==> config.mk <==
export PLATFORM = ihp-sg13g2
export DESIGN_NAME = sprites
export DESIGN_NICKNAME = d
export VERILOG_FILES = /design/src/rtl/sprites_pkg.sv /design/src/rtl/vga_timing.sv /design/src/rtl/sprites.sv
export SDC_FILE = /design/constraint.sdc
export NUM_CORES = 1
export LEC_CHECK = 0
export BUFFER_PORTS_ARGS = -buffer_cell sg13g2_buf_4
export CORE_MARGIN = 30
export CORE_UTILIZATION = 35
export CTS_BUF_LIST = sg13g2_buf_16
export CTS_CLUSTER_SIZE = 8
export DETAILED_ROUTE_END_ITERATION = 7
export HOLD_SLACK_MARGIN = 0.03
export SYNTH_ARGS = -nofsm -noshare
export SYNTH_HDL_FRONTEND = slang
export SYNTH_SLANG_ARGS = --single-unit
==> constraint.sdc <==
create_clock -name i_Clk -period 2.35 [get_ports i_Clk]
set_clock_uncertainty 0.1 [all_clocks]
set_input_delay 0.235 -clock i_Clk [delete_from_list [all_inputs] [get_ports i_Clk]]
set_output_delay 0.235 -clock i_Clk [all_outputs]
set_load 0.02 [all_outputs]
==> src/rtl/sprites_pkg.sv <==
// Shared VGA timing constants, palette and 7-segment decode for the sprites demo.
package sprites_pkg;

   localparam logic [9:0] H_LAST       = 10'd799;
   localparam logic [9:0] V_LAST       = 10'd524;
   localparam logic [9:0] H_VIS        = 10'd640;
   localparam logic [9:0] V_VIS        = 10'd480;
   localparam logic [9:0] H_SYNC_START = 10'd656;
   localparam logic [9:0] H_SYNC_END   = 10'd751;
   localparam logic [9:0] V_SYNC_START = 10'd490;
   localparam logic [9:0] V_SYNC_END   = 10'd491;
   localparam logic [9:0] WIN_SIZE     = 10'd256;
   localparam logic [9:0] FRAME_ROW    = 10'd480;
   localparam logic [7:0] SPR_MAX      = 8'd240;

   typedef struct packed {
      logic [2:0] r;
      logic [2:0] g;
      logic [2:0] b;
   } rgb_t;

   function automatic rgb_t palette(input logic [1:0] idx);
      case (idx)
         2'd0:    return rgb_t'{3'd0, 3'd0, 3'd0};
         2'd1:    return rgb_t'{3'd7, 3'd0, 3'd0};
         2'd2:    return rgb_t'{3'd0, 3'd7, 3'd0};
         default: return rgb_t'{3'd7, 3'd7, 3'd7};
      endcase
   endfunction

   // Returns {A,B,C,D,E,F,G}, active-low.
   function automatic logic [6:0] hex_to_seg(input logic [3:0] nib);
      logic [6:0] seg;
      case (nib)
         4'h0: seg = 7'h7E;
         4'h1: seg = 7'h30;
         4'h2: seg = 7'h6D;
         4'h3: seg = 7'h79;
         4'h4: seg = 7'h33;
         4'h5: seg = 7'h5B;
         4'h6: seg = 7'h5F;
         4'h7: seg = 7'h70;
         4'h8: seg = 7'h7F;
         4'h9: seg = 7'h7B;
         4'hA: seg = 7'h77;
         4'hB: seg = 7'h1F;
         4'hC: seg = 7'h4E;
         4'hD: seg = 7'h3D;
         4'hE: seg = 7'h4F;
         default: seg = 7'h47;
      endcase
      return ~seg;
   endfunction

endpackage

==> src/rtl/vga_timing.sv <==
// Raw 800x525 column/row counters with combinational active-low syncs.
module vga_timing
   import sprites_pkg::*;
(
   input  logic       clk,
   input  logic       reset,
   output logic [9:0] col,
   output logic [9:0] row,
   output logic       hsync,
   output logic       vsync
);

   always_ff @(posedge clk) begin
      if (reset) begin
         col <= '0;
         row <= '0;
      end else if (col == H_LAST) begin
         col <= '0;
         row <= (row == V_LAST) ? 10'd0 : row + 10'd1;
      end else begin
         col <= col + 10'd1;
      end
   end

   assign hsync = !(col >= H_SYNC_START && col <= H_SYNC_END);
   assign vsync = !(row >= V_SYNC_START && row <= V_SYNC_END);

endmodule

==> src/rtl/sprites.sv <==
// VGA demo top: tiled 256x256 playfield with a switch-steered 16x16 sprite,
// two-stage pixel pipeline (ROM lookup, then compose/palette).
module sprites
   import sprites_pkg::*;
#(
   parameter int WIN_X0   = 16,
   parameter int SPR_INIT = 120
) (
   input  logic       i_Clk,
   input  logic       i_Reset,
   input  logic       i_Switch_1,
   input  logic       i_Switch_2,
   input  logic       i_Switch_3,
   input  logic       i_Switch_4,
   output logic       o_VGA_HSync,
   output logic       o_VGA_VSync,
   output logic       o_VGA_Red_0,
   output logic       o_VGA_Red_1,
   output logic       o_VGA_Red_2,
   output logic       o_VGA_Grn_0,
   output logic       o_VGA_Grn_1,
   output logic       o_VGA_Grn_2,
   output logic       o_VGA_Blu_0,
   output logic       o_VGA_Blu_1,
   output logic       o_VGA_Blu_2,
   output logic       o_Segment1_A,
   output logic       o_Segment1_B,
   output logic       o_Segment1_C,
   output logic       o_Segment1_D,
   output logic       o_Segment1_E,
   output logic       o_Segment1_F,
   output logic       o_Segment1_G,
   output logic       o_Segment2_A,
   output logic       o_Segment2_B,
   output logic       o_Segment2_C,
   output logic       o_Segment2_D,
   output logic       o_Segment2_E,
   output logic       o_Segment2_F,
   output logic       o_Segment2_G,
   output logic       o_LED_1,
   output logic       o_LED_2,
   output logic       o_LED_3,
   output logic       o_LED_4,
   output logic [9:0] tb_row,
   output logic [9:0] tb_column,
   output logic [1:0] tb_pixel
);

   localparam logic [9:0] WX0    = 10'(WIN_X0);
   localparam logic [9:0] WX_END = 10'(WIN_X0 + 256);
   localparam logic [7:0] S_INIT = 8'(SPR_INIT);

   function automatic logic [1:0] tile_pixel(input logic [7:0] wx, input logic [7:0] wy);
      logic [1:0] idx;
      logic [3:0] px, py;
      idx = wx[5:4] + wy[5:4];
      px  = wx[3:0];
      py  = wy[3:0];
      case (idx)
         2'd0:    return 2'd0;
         2'd1:    return (px == 4'd0 || px == 4'd15 || py == 4'd0 || py == 4'd15) ? 2'd1 : 2'd0;
         2'd2:    return (px[0] ^ py[0]) ? 2'd2 : 2'd0;
         default: return 2'd3;
      endcase
   endfunction

   function automatic logic sprite_opaque(input logic [7:0] lx, input logic [7:0] ly);
      return lx >= 8'd2 && lx <= 8'd13 && ly >= 8'd2 && ly <= 8'd13;
   endfunction

   logic [9:0] col, row;
   logic       hsync_raw, vsync_raw;

   vga_timing u_timing (
      .clk   (i_Clk),
      .reset (i_Reset),
      .col   (col),
      .row   (row),
      .hsync (hsync_raw),
      .vsync (vsync_raw)
   );

   logic [7:0] sx, sy;
   logic [3:0] sw_meta, sw_sync;

   always_ff @(posedge i_Clk) begin
      if (i_Reset) begin
         sw_meta <= '0;
         sw_sync <= '0;
         sx      <= S_INIT;
         sy      <= S_INIT;
      end else begin
         sw_meta <= {i_Switch_4, i_Switch_3, i_Switch_2, i_Switch_1};
         sw_sync <= sw_meta;
         // Move once per frame, in vertical blanking so the picture never tears.
         if (row == FRAME_ROW && col == 10'd0) begin
            if (sw_sync[0] && !sw_sync[1] && sy != 8'd0)
               sy <= sy - 8'd1;
            else if (sw_sync[1] && !sw_sync[0] && sy < SPR_MAX)
               sy <= sy + 8'd1;
            if (sw_sync[2] && !sw_sync[3] && sx != 8'd0)
               sx <= sx - 8'd1;
            else if (sw_sync[3] && !sw_sync[2] && sx < SPR_MAX)
               sx <= sx + 8'd1;
         end
      end
   end

   logic [7:0] wx;
   logic       in_win;
   logic [1:0] tile_c;
   logic       spr_c;

   // Window-relative x wraps cleanly in 8 bits because the window is 256 wide.
   always_comb begin
      wx     = col[7:0] - WX0[7:0];
      in_win = (row < WIN_SIZE) && (col >= WX0) && (col < WX_END);
      tile_c = tile_pixel(wx, row[7:0]);
      spr_c  = sprite_opaque(wx - sx, row[7:0] - sy);
   end

   logic [9:0] s1_col, s1_row;
   logic       s1_win, s1_spr, s1_hs, s1_vs;
   logic [1:0] s1_tile;
   logic [1:0] comp_pix;
   logic       visible;
   rgb_t       rgb;
   logic       hs, vs;

   always_comb begin
      comp_pix = s1_win ? (s1_spr ? 2'd3 : s1_tile) : 2'd0;
      visible  = (s1_col < H_VIS) && (s1_row < V_VIS);
   end

   always_ff @(posedge i_Clk) begin
      if (i_Reset) begin
         s1_col    <= '0;
         s1_row    <= '0;
         s1_win    <= 1'b0;
         s1_spr    <= 1'b0;
         s1_tile   <= '0;
         s1_hs     <= 1'b1;
         s1_vs     <= 1'b1;
         tb_column <= '0;
         tb_row    <= '0;
         tb_pixel  <= '0;
         rgb       <= '0;
         hs        <= 1'b1;
         vs        <= 1'b1;
      end else begin
         s1_col    <= col;
         s1_row    <= row;
         s1_win    <= in_win;
         s1_spr    <= spr_c;
         s1_tile   <= tile_c;
         s1_hs     <= hsync_raw;
         s1_vs     <= vsync_raw;
         tb_column <= s1_col;
         tb_row    <= s1_row;
         tb_pixel  <= comp_pix;
         rgb       <= visible ? palette(comp_pix) : '0;
         hs        <= s1_hs;
         vs        <= s1_vs;
      end
   end

   logic [6:0] seg1, seg2;
   assign seg1 = hex_to_seg(sx[7:4]);
   assign seg2 = hex_to_seg(sy[7:4]);

   assign o_VGA_HSync = hs;
   assign o_VGA_VSync = vs;
   assign {o_VGA_Red_2, o_VGA_Red_1, o_VGA_Red_0} = rgb.r;
   assign {o_VGA_Grn_2, o_VGA_Grn_1, o_VGA_Grn_0} = rgb.g;
   assign {o_VGA_Blu_2, o_VGA_Blu_1, o_VGA_Blu_0} = rgb.b;
   assign {o_Segment1_A, o_Segment1_B, o_Segment1_C, o_Segment1_D,
           o_Segment1_E, o_Segment1_F, o_Segment1_G} = seg1;
   assign {o_Segment2_A, o_Segment2_B, o_Segment2_C, o_Segment2_D,
           o_Segment2_E, o_Segment2_F, o_Segment2_G} = seg2;
   assign {o_LED_4, o_LED_3, o_LED_2, o_LED_1} = sw_sync;

endmodule

==> flow_metrics.env, run 1 <==
export IMPL_post_cts_resized=0
export IMPL_die_area_um2=54860
export IMPL_cts_root_buf="buf_16"
export IMPL_crit_path_end_kind="register"
export IMPL_p_int_mw=3.609
export IMPL_hold_class="input port to register"
export IMPL_multi_input_area_um2=4380
export IMPL_slew_headroom_pct=84.02
export IMPL_metal2_usage_pct=9.752
export IMPL_synth_avg_cell_area_um2=16.86
export IMPL_rows=46
export IMPL_failed_checks="max-fanout violations"
export IMPL_cts_buffer_depth=2
export IMPL_use_metal4_pct=0
export IMPL_rsz0062_at_grt="no"
export IMPL_drtIter0Drc=198
export IMPL_placedInstanceArea_um2=11890
export IMPL_critPathBufInv=3
export IMPL_synth_seq_area_share_pct=51.19
export IMPL_route_detailed_wl_per_inst_um=21.62
export IMPL_grt_start_max_net_pins=17
export IMPL_layout_common_cells="dfrbpq_1, tiehi, nor2_1"
export IMPL_grt_pass1_wl_um=27570
export IMPL_drv_fanout=1
export IMPL_setup_viol=0
export IMPL_n_antenna_cell=0
export IMPL_fin_crit_ps=1966
export IMPL_cts_tree="built"
export IMPL_max_freq_mhz=508.7
export IMPL_clkTransAtPathRegs_ps=30
export IMPL_seqCellArea_um2=5438
export IMPL_layout_nets=802
export IMPL_ys_ff_latch=111
export IMPL_crit_type="register to register"
export IMPL_postCtsSetupBuffers=0
export IMPL_path_common_cell="buf_1"
export IMPL_drive_gt1_share_pct=12.33
export IMPL_start_kind="register"
export IMPL_vias=4243
export IMPL_worstReg2RegStart="u_timing.row[6]"
export IMPL_drv_cap=0
export IMPL_antenna_found_initial=0
export IMPL_clock_sinks=111
export IMPL_cts_inserted_buffers=17
export IMPL_netlist_area_um2=10620
export IMPL_synth_cell_types=39
export IMPL_max_stage_delay_ps=250
export IMPL_critPathMaxFanout=8
export IMPL_yosysWarnings=1
export IMPL_totalWireLength_um=17190
export IMPL_hold_violations=0
export IMPL_ioPinCount=57
export IMPL_hold_depth=2
export IMPL_maxSlewViolCount=0
export IMPL_grt_ovfl_total=0
export IMPL_tap_cells=0
export IMPL_power_density_nw_per_um2=331.3
export IMPL_htree_levels=4
export IMPL_critPathArrivalTime_ps=1950
export IMPL_path_cells="nand2_1 -> nor4_2 -> nand4_1 -> buf_1 -> nor3_2 -> xnor2_1 -> nor2b_2 -> inv_4 -> buf_1 -> mux2_1 -> a22oi_1"
export IMPL_fin_area_um2=12670
export IMPL_switchingPower_mw=0.5878
export IMPL_fill_cells=1862
export IMPL_pwr_share_seq_pct=60.4
export IMPL_die_w_um=234.2
export IMPL_dr_pass1_iters=4
export IMPL_metal3_usage_pct=7.544
export IMPL_power_share_clock_pct=37.3
export IMPL_drc=0
export IMPL_viasPerCell=5.337
export IMPL_port_buffers=56
export IMPL_die_h_um=234.2
export IMPL_place_gp_congestion=0.5268
export IMPL_grt_pass1_vias=4411
export IMPL_worstMarginPinSlew_ps=400.7
export IMPL_worst_hold_path_endpoint="sw_meta[1]"
export IMPL_initial_core_util_pct=35.16
export IMPL_syn_inst=630
export IMPL_cp_top_family="simple AND/OR/NAND/NOR gates"
export IMPL_reg2reg_slack_ps=380
export IMPL_grtUsageTotal_pct=4.277
export IMPL_holdCritStartpoint="i_Switch_2"
export IMPL_status="complete, but fails checks"
export IMPL_dp_hpwl_um=13290
export IMPL_drtAntennaViolNets=0
export IMPL_finalSetupTns_ps=0
export IMPL_clkLatencyLatePin_ps=220
export IMPL_cpMaxStageDelayCell="dfrbpq_1"
export IMPL_core_area_um2=30210
export IMPL_power_switching_share_pct=14.00
export IMPL_share_comb_of_total_power_pct=2.3
export IMPL_grt_busiest_layer="Metal2"
export IMPL_required_ps=2330
export IMPL_hold_buffers=0
export IMPL_syn_to_final_growth_pct=19.27
export IMPL_max_vdd_ir_drop_mv=5.613
export IMPL_reg2regPathDepth=11
export IMPL_power_leakage_nw=1161
export IMPL_timing_final_crit_share_pct=83.66
## power by group through the flow
stage / Sequential, mW / Combinational, mW / Clock, mW
CTS: 2.54 / 0.0942 / 1.61
finish: 2.54 / 0.0955 / 1.57
floorplan: 2.56 / 0.0753 / 0
global route: 2.54 / 0.109 / 1.67
global placement: 2.56 / 0.0935 / 0
detailed placement: 2.56 / 0.0938 / 0
## logic make-up after synthesis
family / count (synthesis) / synth area share [%]
mux: 10 / 1.708
xor+xnor: 41 / 5.602
simple gates: 308 / 26.59
buf+inv: 88 / 7.515
compound gates: 71 / 7.323
flops: 111 / 51.19
other cells: 1 / 0.06832
## worst max path at each step
stage               startpoint              end  slack [ps]  cells past startpoint
2_1_floorplan  u_timing.col[2]  u_timing.row[9]         640                     12
3_3_place_gp   u_timing.col[5]         register         460                     11
3_5_place_dp   u_timing.col[5]         register         410                      8
4_1_cts        u_timing.col[7]         register         380                     11
5_1_grt        u_timing.row[6]         register         130                      8
6_report       u_timing.row[6]         register         380                     11
## metal layers
layer   vias up  wire (um)
Metal3       39       8146
Metal5        -          0
Metal4        0        186
Metal2     1822       8857
Metal1     2382          -
## synth_stat cells
master,count,share of area (%)
nor4_1,14,1.4
a21oi_1,18,1.5
buf_1,27,1.8
nor2_2,5,0.51
and3_1,4,0.48
a21oi_2,6,0.82
buf_2,14,1.2
nor4_2,3,0.61
nand3b_1,4,0.48
a22oi_1,11,1.1
dfrbpq_1,111,51
and2_1,11,0.94
or2_1,12,1.0
inv_2,3,0.20
nor2b_2,1,0.12
or3_1,1,0.12
nor2_1,70,4.8
buf_4,11,1.5
nor3_2,3,0.46
a221oi_1,11,1.5
nand3_1,18,1.5
nand2_2,1,0.10
nand2b_1,25,2.1
and3_2,2,0.24
nor2b_1,67,5.7
buf_8,6,1.3
inv_1,26,1.3
or4_1,3,0.41
nor3_1,17,1.5
nand4_1,12,1.2
tiehi,1,0.068
o21ai_1,19,1.6
inv_4,1,0.10
xor2_1,12,1.6
and4_1,6,0.82
a21o_1,6,0.72
nand2_1,29,2.0
mux2_1,10,1.7
xnor2_1,29,4.0
## through the flow
step / util, % / power [mW] / setup slack [ps] / hold WS, ps / instances
floorplan: - / 2.633 / 639.6 / 146.4 / 740
global placement: 39.36 / 2.651 / 462.6 / 147.9 / 777
detailed placement: 39.36 / 2.651 / 411.6 / 149.7 / 777
CTS: 41.93 / 4.242 / 381.8 / 54.73 / 795
global route: 41.93 / 4.318 / 128.2 / 44.52 / 795
finish: 41.93 / 4.198 / 384.0 / 71.14 / 795
## layout make-up
| class | instances | area share, % |
|---|---|---|
| flip-flops and latches | 111 | 42.92 |
| multi-input cells | 430 | 34.57 |
| repair buffers | 95 | 8.650 |
| tie cells | 111 | 6.358 |
| clock buffers | 17 | 6.086 |
| inverters | 30 | 1.375 |
| clock inverters | 1 | 0.04296 |
Note: power is estimated with default switching activity, not from simulation.
==> inputs of run 2 (changes only) <==
==> constraint.sdc (replaced) <==
create_clock -name i_Clk -period 1.9 [get_ports i_Clk]
set_clock_uncertainty 0.1 [all_clocks]
set_input_delay 0.19 -clock i_Clk [delete_from_list [all_inputs] [get_ports i_Clk]]
set_output_delay 0.19 -clock i_Clk [all_outputs]
set_load 0.02 [all_outputs]
==> run 2 against run 1 <==
The run still ends with max-fanout violations unresolved. Power up 24%. Sequential cell count unchanged. Final area up 4.8%. Combinational power grew 31%.
==> flow_metrics.env, run 2 (synthesis gave the netlist of run 1 again) <==
export IMPL_drv_cap=0
export IMPL_critPathMaxFanout=8
export IMPL_setup_viol=0
export IMPL_initial_core_util_pct=35.16
export IMPL_port_buffers=56
export IMPL_clkTransAtPathRegs_ps=30
export IMPL_fin_crit_ps=1796
export IMPL_drc=0
export IMPL_final_common_cell="tiehi"
export IMPL_power_density_nw_per_um2=391.5
export IMPL_htree_levels=4
export IMPL_grt_pass1_wl_um=28210
export IMPL_failed_checks="max-fanout violations"
export IMPL_placedInstanceArea_um2=12020
export IMPL_drive_gt1_share_pct=15.09
export IMPL_cp_top_family="simple AND/OR/NAND/NOR gates"
export IMPL_max_freq_mhz=556.7
export IMPL_hold_class="register to register"
export IMPL_max_stage_delay_ps=240
export IMPL_holdCritStartpoint="s1_row[2]"
export IMPL_totalWireLength_um=18050
export IMPL_n_antenna_cell=0
export IMPL_grtUsageTotal_pct=4.406
export IMPL_die_area_um2=54860
export IMPL_syn_to_final_growth_pct=24.99
export IMPL_cts_root_buf="buf_16"
export IMPL_drtIter0Drc=280
export IMPL_hold_violations=0
export IMPL_timing_final_crit_share_pct=94.54
export IMPL_cts_tree="built"
export IMPL_layout_nets=862
export IMPL_hold_ws_ps=155.5
export IMPL_worstMarginPinSlew_ps=255.9
export IMPL_power_leakage_nw=1129
export IMPL_maxSlewViolCount=0
export IMPL_die_w_um=234.2
export IMPL_dr_pass1_iters=4
export IMPL_slew_headroom_pct=89.79
export IMPL_rsz0062_at_grt="yes"
export IMPL_cts_inserted_buffers=17
export IMPL_required_ps=1870
export IMPL_die_h_um=234.2
export IMPL_worstReg2RegStart="u_timing.row[0]"
export IMPL_layout_common_cells="tiehi, dfrbpq_1, buf_1"
export IMPL_finalSetupTns_ps=0
export IMPL_drtAntennaViolNets=0
export IMPL_critPathBufInv=2
export IMPL_fin_ws_ps=103.8
export IMPL_ioPinCount=57
export IMPL_fin_area_um2=13280
export IMPL_tap_cells=0
export IMPL_crit_type="register to register"
export IMPL_rows=46
export IMPL_status="complete, but fails checks"
export IMPL_place_gp_congestion=0.5308
export IMPL_viasPerCell=5.241
export IMPL_max_vdd_ir_drop_mv=4.404
export IMPL_crit_path_end_kind="register"
export IMPL_antenna_found_initial=0
export IMPL_crit_start="u_timing.row[0]"
export IMPL_drv_fanout=1
export IMPL_clock_sinks=111
export IMPL_core_area_um2=30210
export IMPL_dp_hpwl_um=13660
export IMPL_grt_pass1_vias=4509
export IMPL_cpMaxStageDelayCell="or4_1"
export IMPL_route_detailed_wl_per_inst_um=21.11
export IMPL_grt_start_max_net_pins=17
export IMPL_cts_buffer_depth=2
export IMPL_path_cells="or4_1 -> nor3_2 -> and4_2 -> nand3_1 -> xnor2_1 -> nor2_2 -> buf_1 -> buf_2 -> nor3_1 -> a221oi_1"
export IMPL_clkLatencyLatePin_ps=220
export IMPL_start_kind="register"
export IMPL_post_place_ws_ps=-82.73
export IMPL_grt_ovfl_total=0
export IMPL_critPathArrivalTime_ps=1770
export IMPL_vias=4481
run 2: path summary, 6_finish.rpt:
check	endpoint	slack, ps	cells past startpoint
worst max-delay path	register	100	10
worst min-delay path	tb_row[2]	160	1
worst max register to register	register	100	10
worst min register to register	tb_row[2]	160	1
run 2: report_power, final:
group / switching (mW) / total (mW) / internal, mW
registers: 0.00691 / 3.14 / 3.13
clock network: 0.643 / 1.94 / 1.29
logic: 0.0795 / 0.125 / 0.0451
total: 0.729 / 5.20 / 4.47
run 2: through the flow:
stage          cells  power [mW]  utilization [%]
6_report         855       5.198            43.95
5_1_grt          855       5.332            43.95
4_1_cts          833       5.241            43.01
3_5_place_dp     793       3.280            39.77
3_3_place_gp     793       3.278            39.77
2_1_floorplan    740       3.256                -
run 2: what timing repair did:
action | in CTS | in global routing
endpoints found under the hold margin | 4 | 0
hold buffers | 4 | 0
endpoints found under the setup margin | 13 | 16
gates cloned | 0 | 0
setup buffers | 18 | 23
pin swaps | 1 | 28
gates resized for setup | 3 | 25
run 2: layout make-up:
class / instances / area (um2)
repair buffers: 155 / 1626
clock inverters: 1 / 5.443
fillers: 1833 / 16940
tie cells: 111 / 805.6
flip-flops and latches: 111 / 5441
multi-input cells: 430 / 4454
clock buffers: 17 / 771.1
inverters: 30 / 174.2
run 2: metal layers:
layer	part of all wire, %	wire length [um]	global-route usage, %
Metal5	0	0	0
Metal4	1.5	275	0
Metal3	45	8147	7.306
Metal2	53	9629	10.64
==> inputs of run 3 (changes only) <==
--- a/config.mk
+++ b/config.mk
@@ -6,9 +6,9 @@
 export NUM_CORES = 1
 export LEC_CHECK = 0
 export BUFFER_PORTS_ARGS = -buffer_cell sg13g2_buf_4
-export CORE_MARGIN = 30
 export CORE_UTILIZATION = 35
 export CTS_BUF_LIST = sg13g2_buf_16
+export CTS_CLUSTER_DIAMETER = 200
 export CTS_CLUSTER_SIZE = 8
 export DETAILED_ROUTE_END_ITERATION = 7
 export HOLD_SLACK_MARGIN = 0.03
==> constraint.sdc (replaced) <==
create_clock -name i_Clk -period 1.89 [get_ports i_Clk]
set_clock_uncertainty 0.1 [all_clocks]
set_input_delay 0.189 -clock i_Clk [delete_from_list [all_inputs] [get_ports i_Clk]]
set_output_delay 0.189 -clock i_Clk [all_outputs]
set_load 0.02 [all_outputs]
==> run 3 against run 2 <==
The run still ends with max-fanout violations unresolved. Non-clock buffer count down 23. Power up 0.48%. Utilization up 0.25 points. Largest cell class unchanged. Largest power group unchanged. Highest routed layer unchanged.
==> flow_metrics.env, run 3 (synthesis gave the netlist of run 1 again) <==
export IMPL_drtIter0Drc=175
export IMPL_place_gp_congestion=0.4904
export IMPL_critPathMaxFanout=6
export IMPL_fin_area_um2=13060
export IMPL_n_antenna_cell=0
export IMPL_failed_checks="max-fanout violations"
export IMPL_crit_path_end_kind="register"
export IMPL_antenna_found_initial=0
export IMPL_clkLatencyLatePin_ps=220
export IMPL_die_h_um=209.2
export IMPL_grt_ovfl_total=0
export IMPL_grt_pass1_wl_um=26680
export IMPL_timing_final_crit_share_pct=94.46
export IMPL_slew_headroom_pct=89.60
export IMPL_reg2regPathDepth=10
export IMPL_hold_class="input port to register"
export IMPL_dr_pass1_iters=4
export IMPL_die_area_um2=43770
export IMPL_fin_crit_ps=1785
export IMPL_layout_common_cells="dfrbpq_1, tiehi, nor2_1"
export IMPL_finalNonFillerCells=832
export IMPL_rows=45
export IMPL_die_w_um=209.2
export IMPL_maxSlewViolCount=0
export IMPL_route_detailed_wl_per_inst_um=19.79
export IMPL_critPathArrivalTime_ps=1770
export IMPL_crit_type="register to register"
export IMPL_grt_start_max_net_pins=17
export IMPL_utilization_pct=44.19
export IMPL_power_density_nw_per_um2=399.9
export IMPL_dp_hpwl_um=12460
export IMPL_setup_viol=0
export IMPL_post_place_cells=796
export IMPL_htree_levels=4
export IMPL_power_leakage_nw=1094
export IMPL_port_buffers=56
export IMPL_cts_tree="built"
export IMPL_clock_sinks=111
export IMPL_required_ps=1870
export IMPL_clkTransAtPathRegs_ps=30
export IMPL_grt_pass1_vias=4350
export IMPL_core_area_um2=29560
export IMPL_viasPerCell=5.245
export IMPL_drtAntennaViolNets=0
export IMPL_ioPinCount=57
export IMPL_rsz0062_at_grt="yes"
export IMPL_hold_violations=0
export IMPL_hold_depth=2
export IMPL_start_kind="register"
export IMPL_worstMarginPinSlew_ps=260.7
export IMPL_max_freq_mhz=560.1
export IMPL_drive_gt1_share_pct=13.82
export IMPL_cts_root_buf="buf_16"
export IMPL_drc=0
export IMPL_syn_to_final_growth_pct=22.96
export IMPL_grtUsageTotal_pct=5.150
export IMPL_tap_cells=0
export IMPL_drv_cap=0
export IMPL_initial_core_util_pct=35.94
export IMPL_drv_fanout=1
export IMPL_layout_nets=839
export IMPL_totalWireLength_um=16460
export IMPL_vias=4364
export IMPL_max_vdd_ir_drop_mv=3.739
export IMPL_status="complete, but fails checks"
export IMPL_cts_buffer_depth=2
export IMPL_cts_inserted_buffers=17
export IMPL_placedInstanceArea_um2=12030
[run 3: final cells by class]
type / instances / area (um2)
fillers: 1807 / 16490
flip-flops and latches: 111 / 5438
multi-input cells: 430 / 4434
repair buffers: 132 / 1433
tie cells: 111 / 805.6
clock buffers: 17 / 771.1
inverters: 30 / 174.2
clock inverters: 1 / 5.443
[run 3: metal layers]
metal | GRT usage (%) | wire length [um] | vias to the layer above | part of all wire (%)
Metal5 | 0 | 0 | - | 0
Metal4 | 0 | 267 | 0 | 1.6
Metal3 | 8.160 | 7081 | 47 | 43
Metal2 | 12.96 | 9113 | 1857 | 55
Metal1 | - | - | 2460 | -
[run 3: path summary, 6_finish.rpt]
path,from,end,slack (ps)
max,u_timing.row[0],register,100
min,i_Reset,sx[3],70
max reg2reg,u_timing.row[0],register,100
min reg2reg,s1_row[0],tb_row[0],140
[run 3: report_power, final]
part	internal, mW	switching, mW
Clock	1.30	0.645
Combinational	0.0450	0.0800
Sequential	3.15	0.00535
Total	4.49	0.731
[run 3: repair_timing]
item | in CTS | in global routing
hold buffers | 4 | 0
setup endpoints to repair | 1 | 12
gates resized for setup | 0 | 16
pin swaps | 0 | 8
hold endpoints to repair | 4 | 0
setup buffers | 2 | 12
[run 3: worst max-delay path, cell delays in order, from the launching register on]
cell	delay, ps
dfrbpq_1	170
or4_1	230
nor3_2	130
nand4_1	180
buf_2	150
or4_1	210
o21ai_1	70
buf_8	120
nand2_2	70
a21o_1	120
a22oi_1	90
[run 3: through the flow]
step                hold WS [ps]  setup TNS, ps  setup WS [ps]  power, mW
floorplan                  146.4              0          179.6      3.273
global placement           147.7              0          45.57      3.295
detailed placement         147.8              0          15.19      3.296
CTS                        50.39              0          26.30      5.272
global route               61.23         -93.57         -39.80      5.379
finish                     69.72              0          104.7      5.223
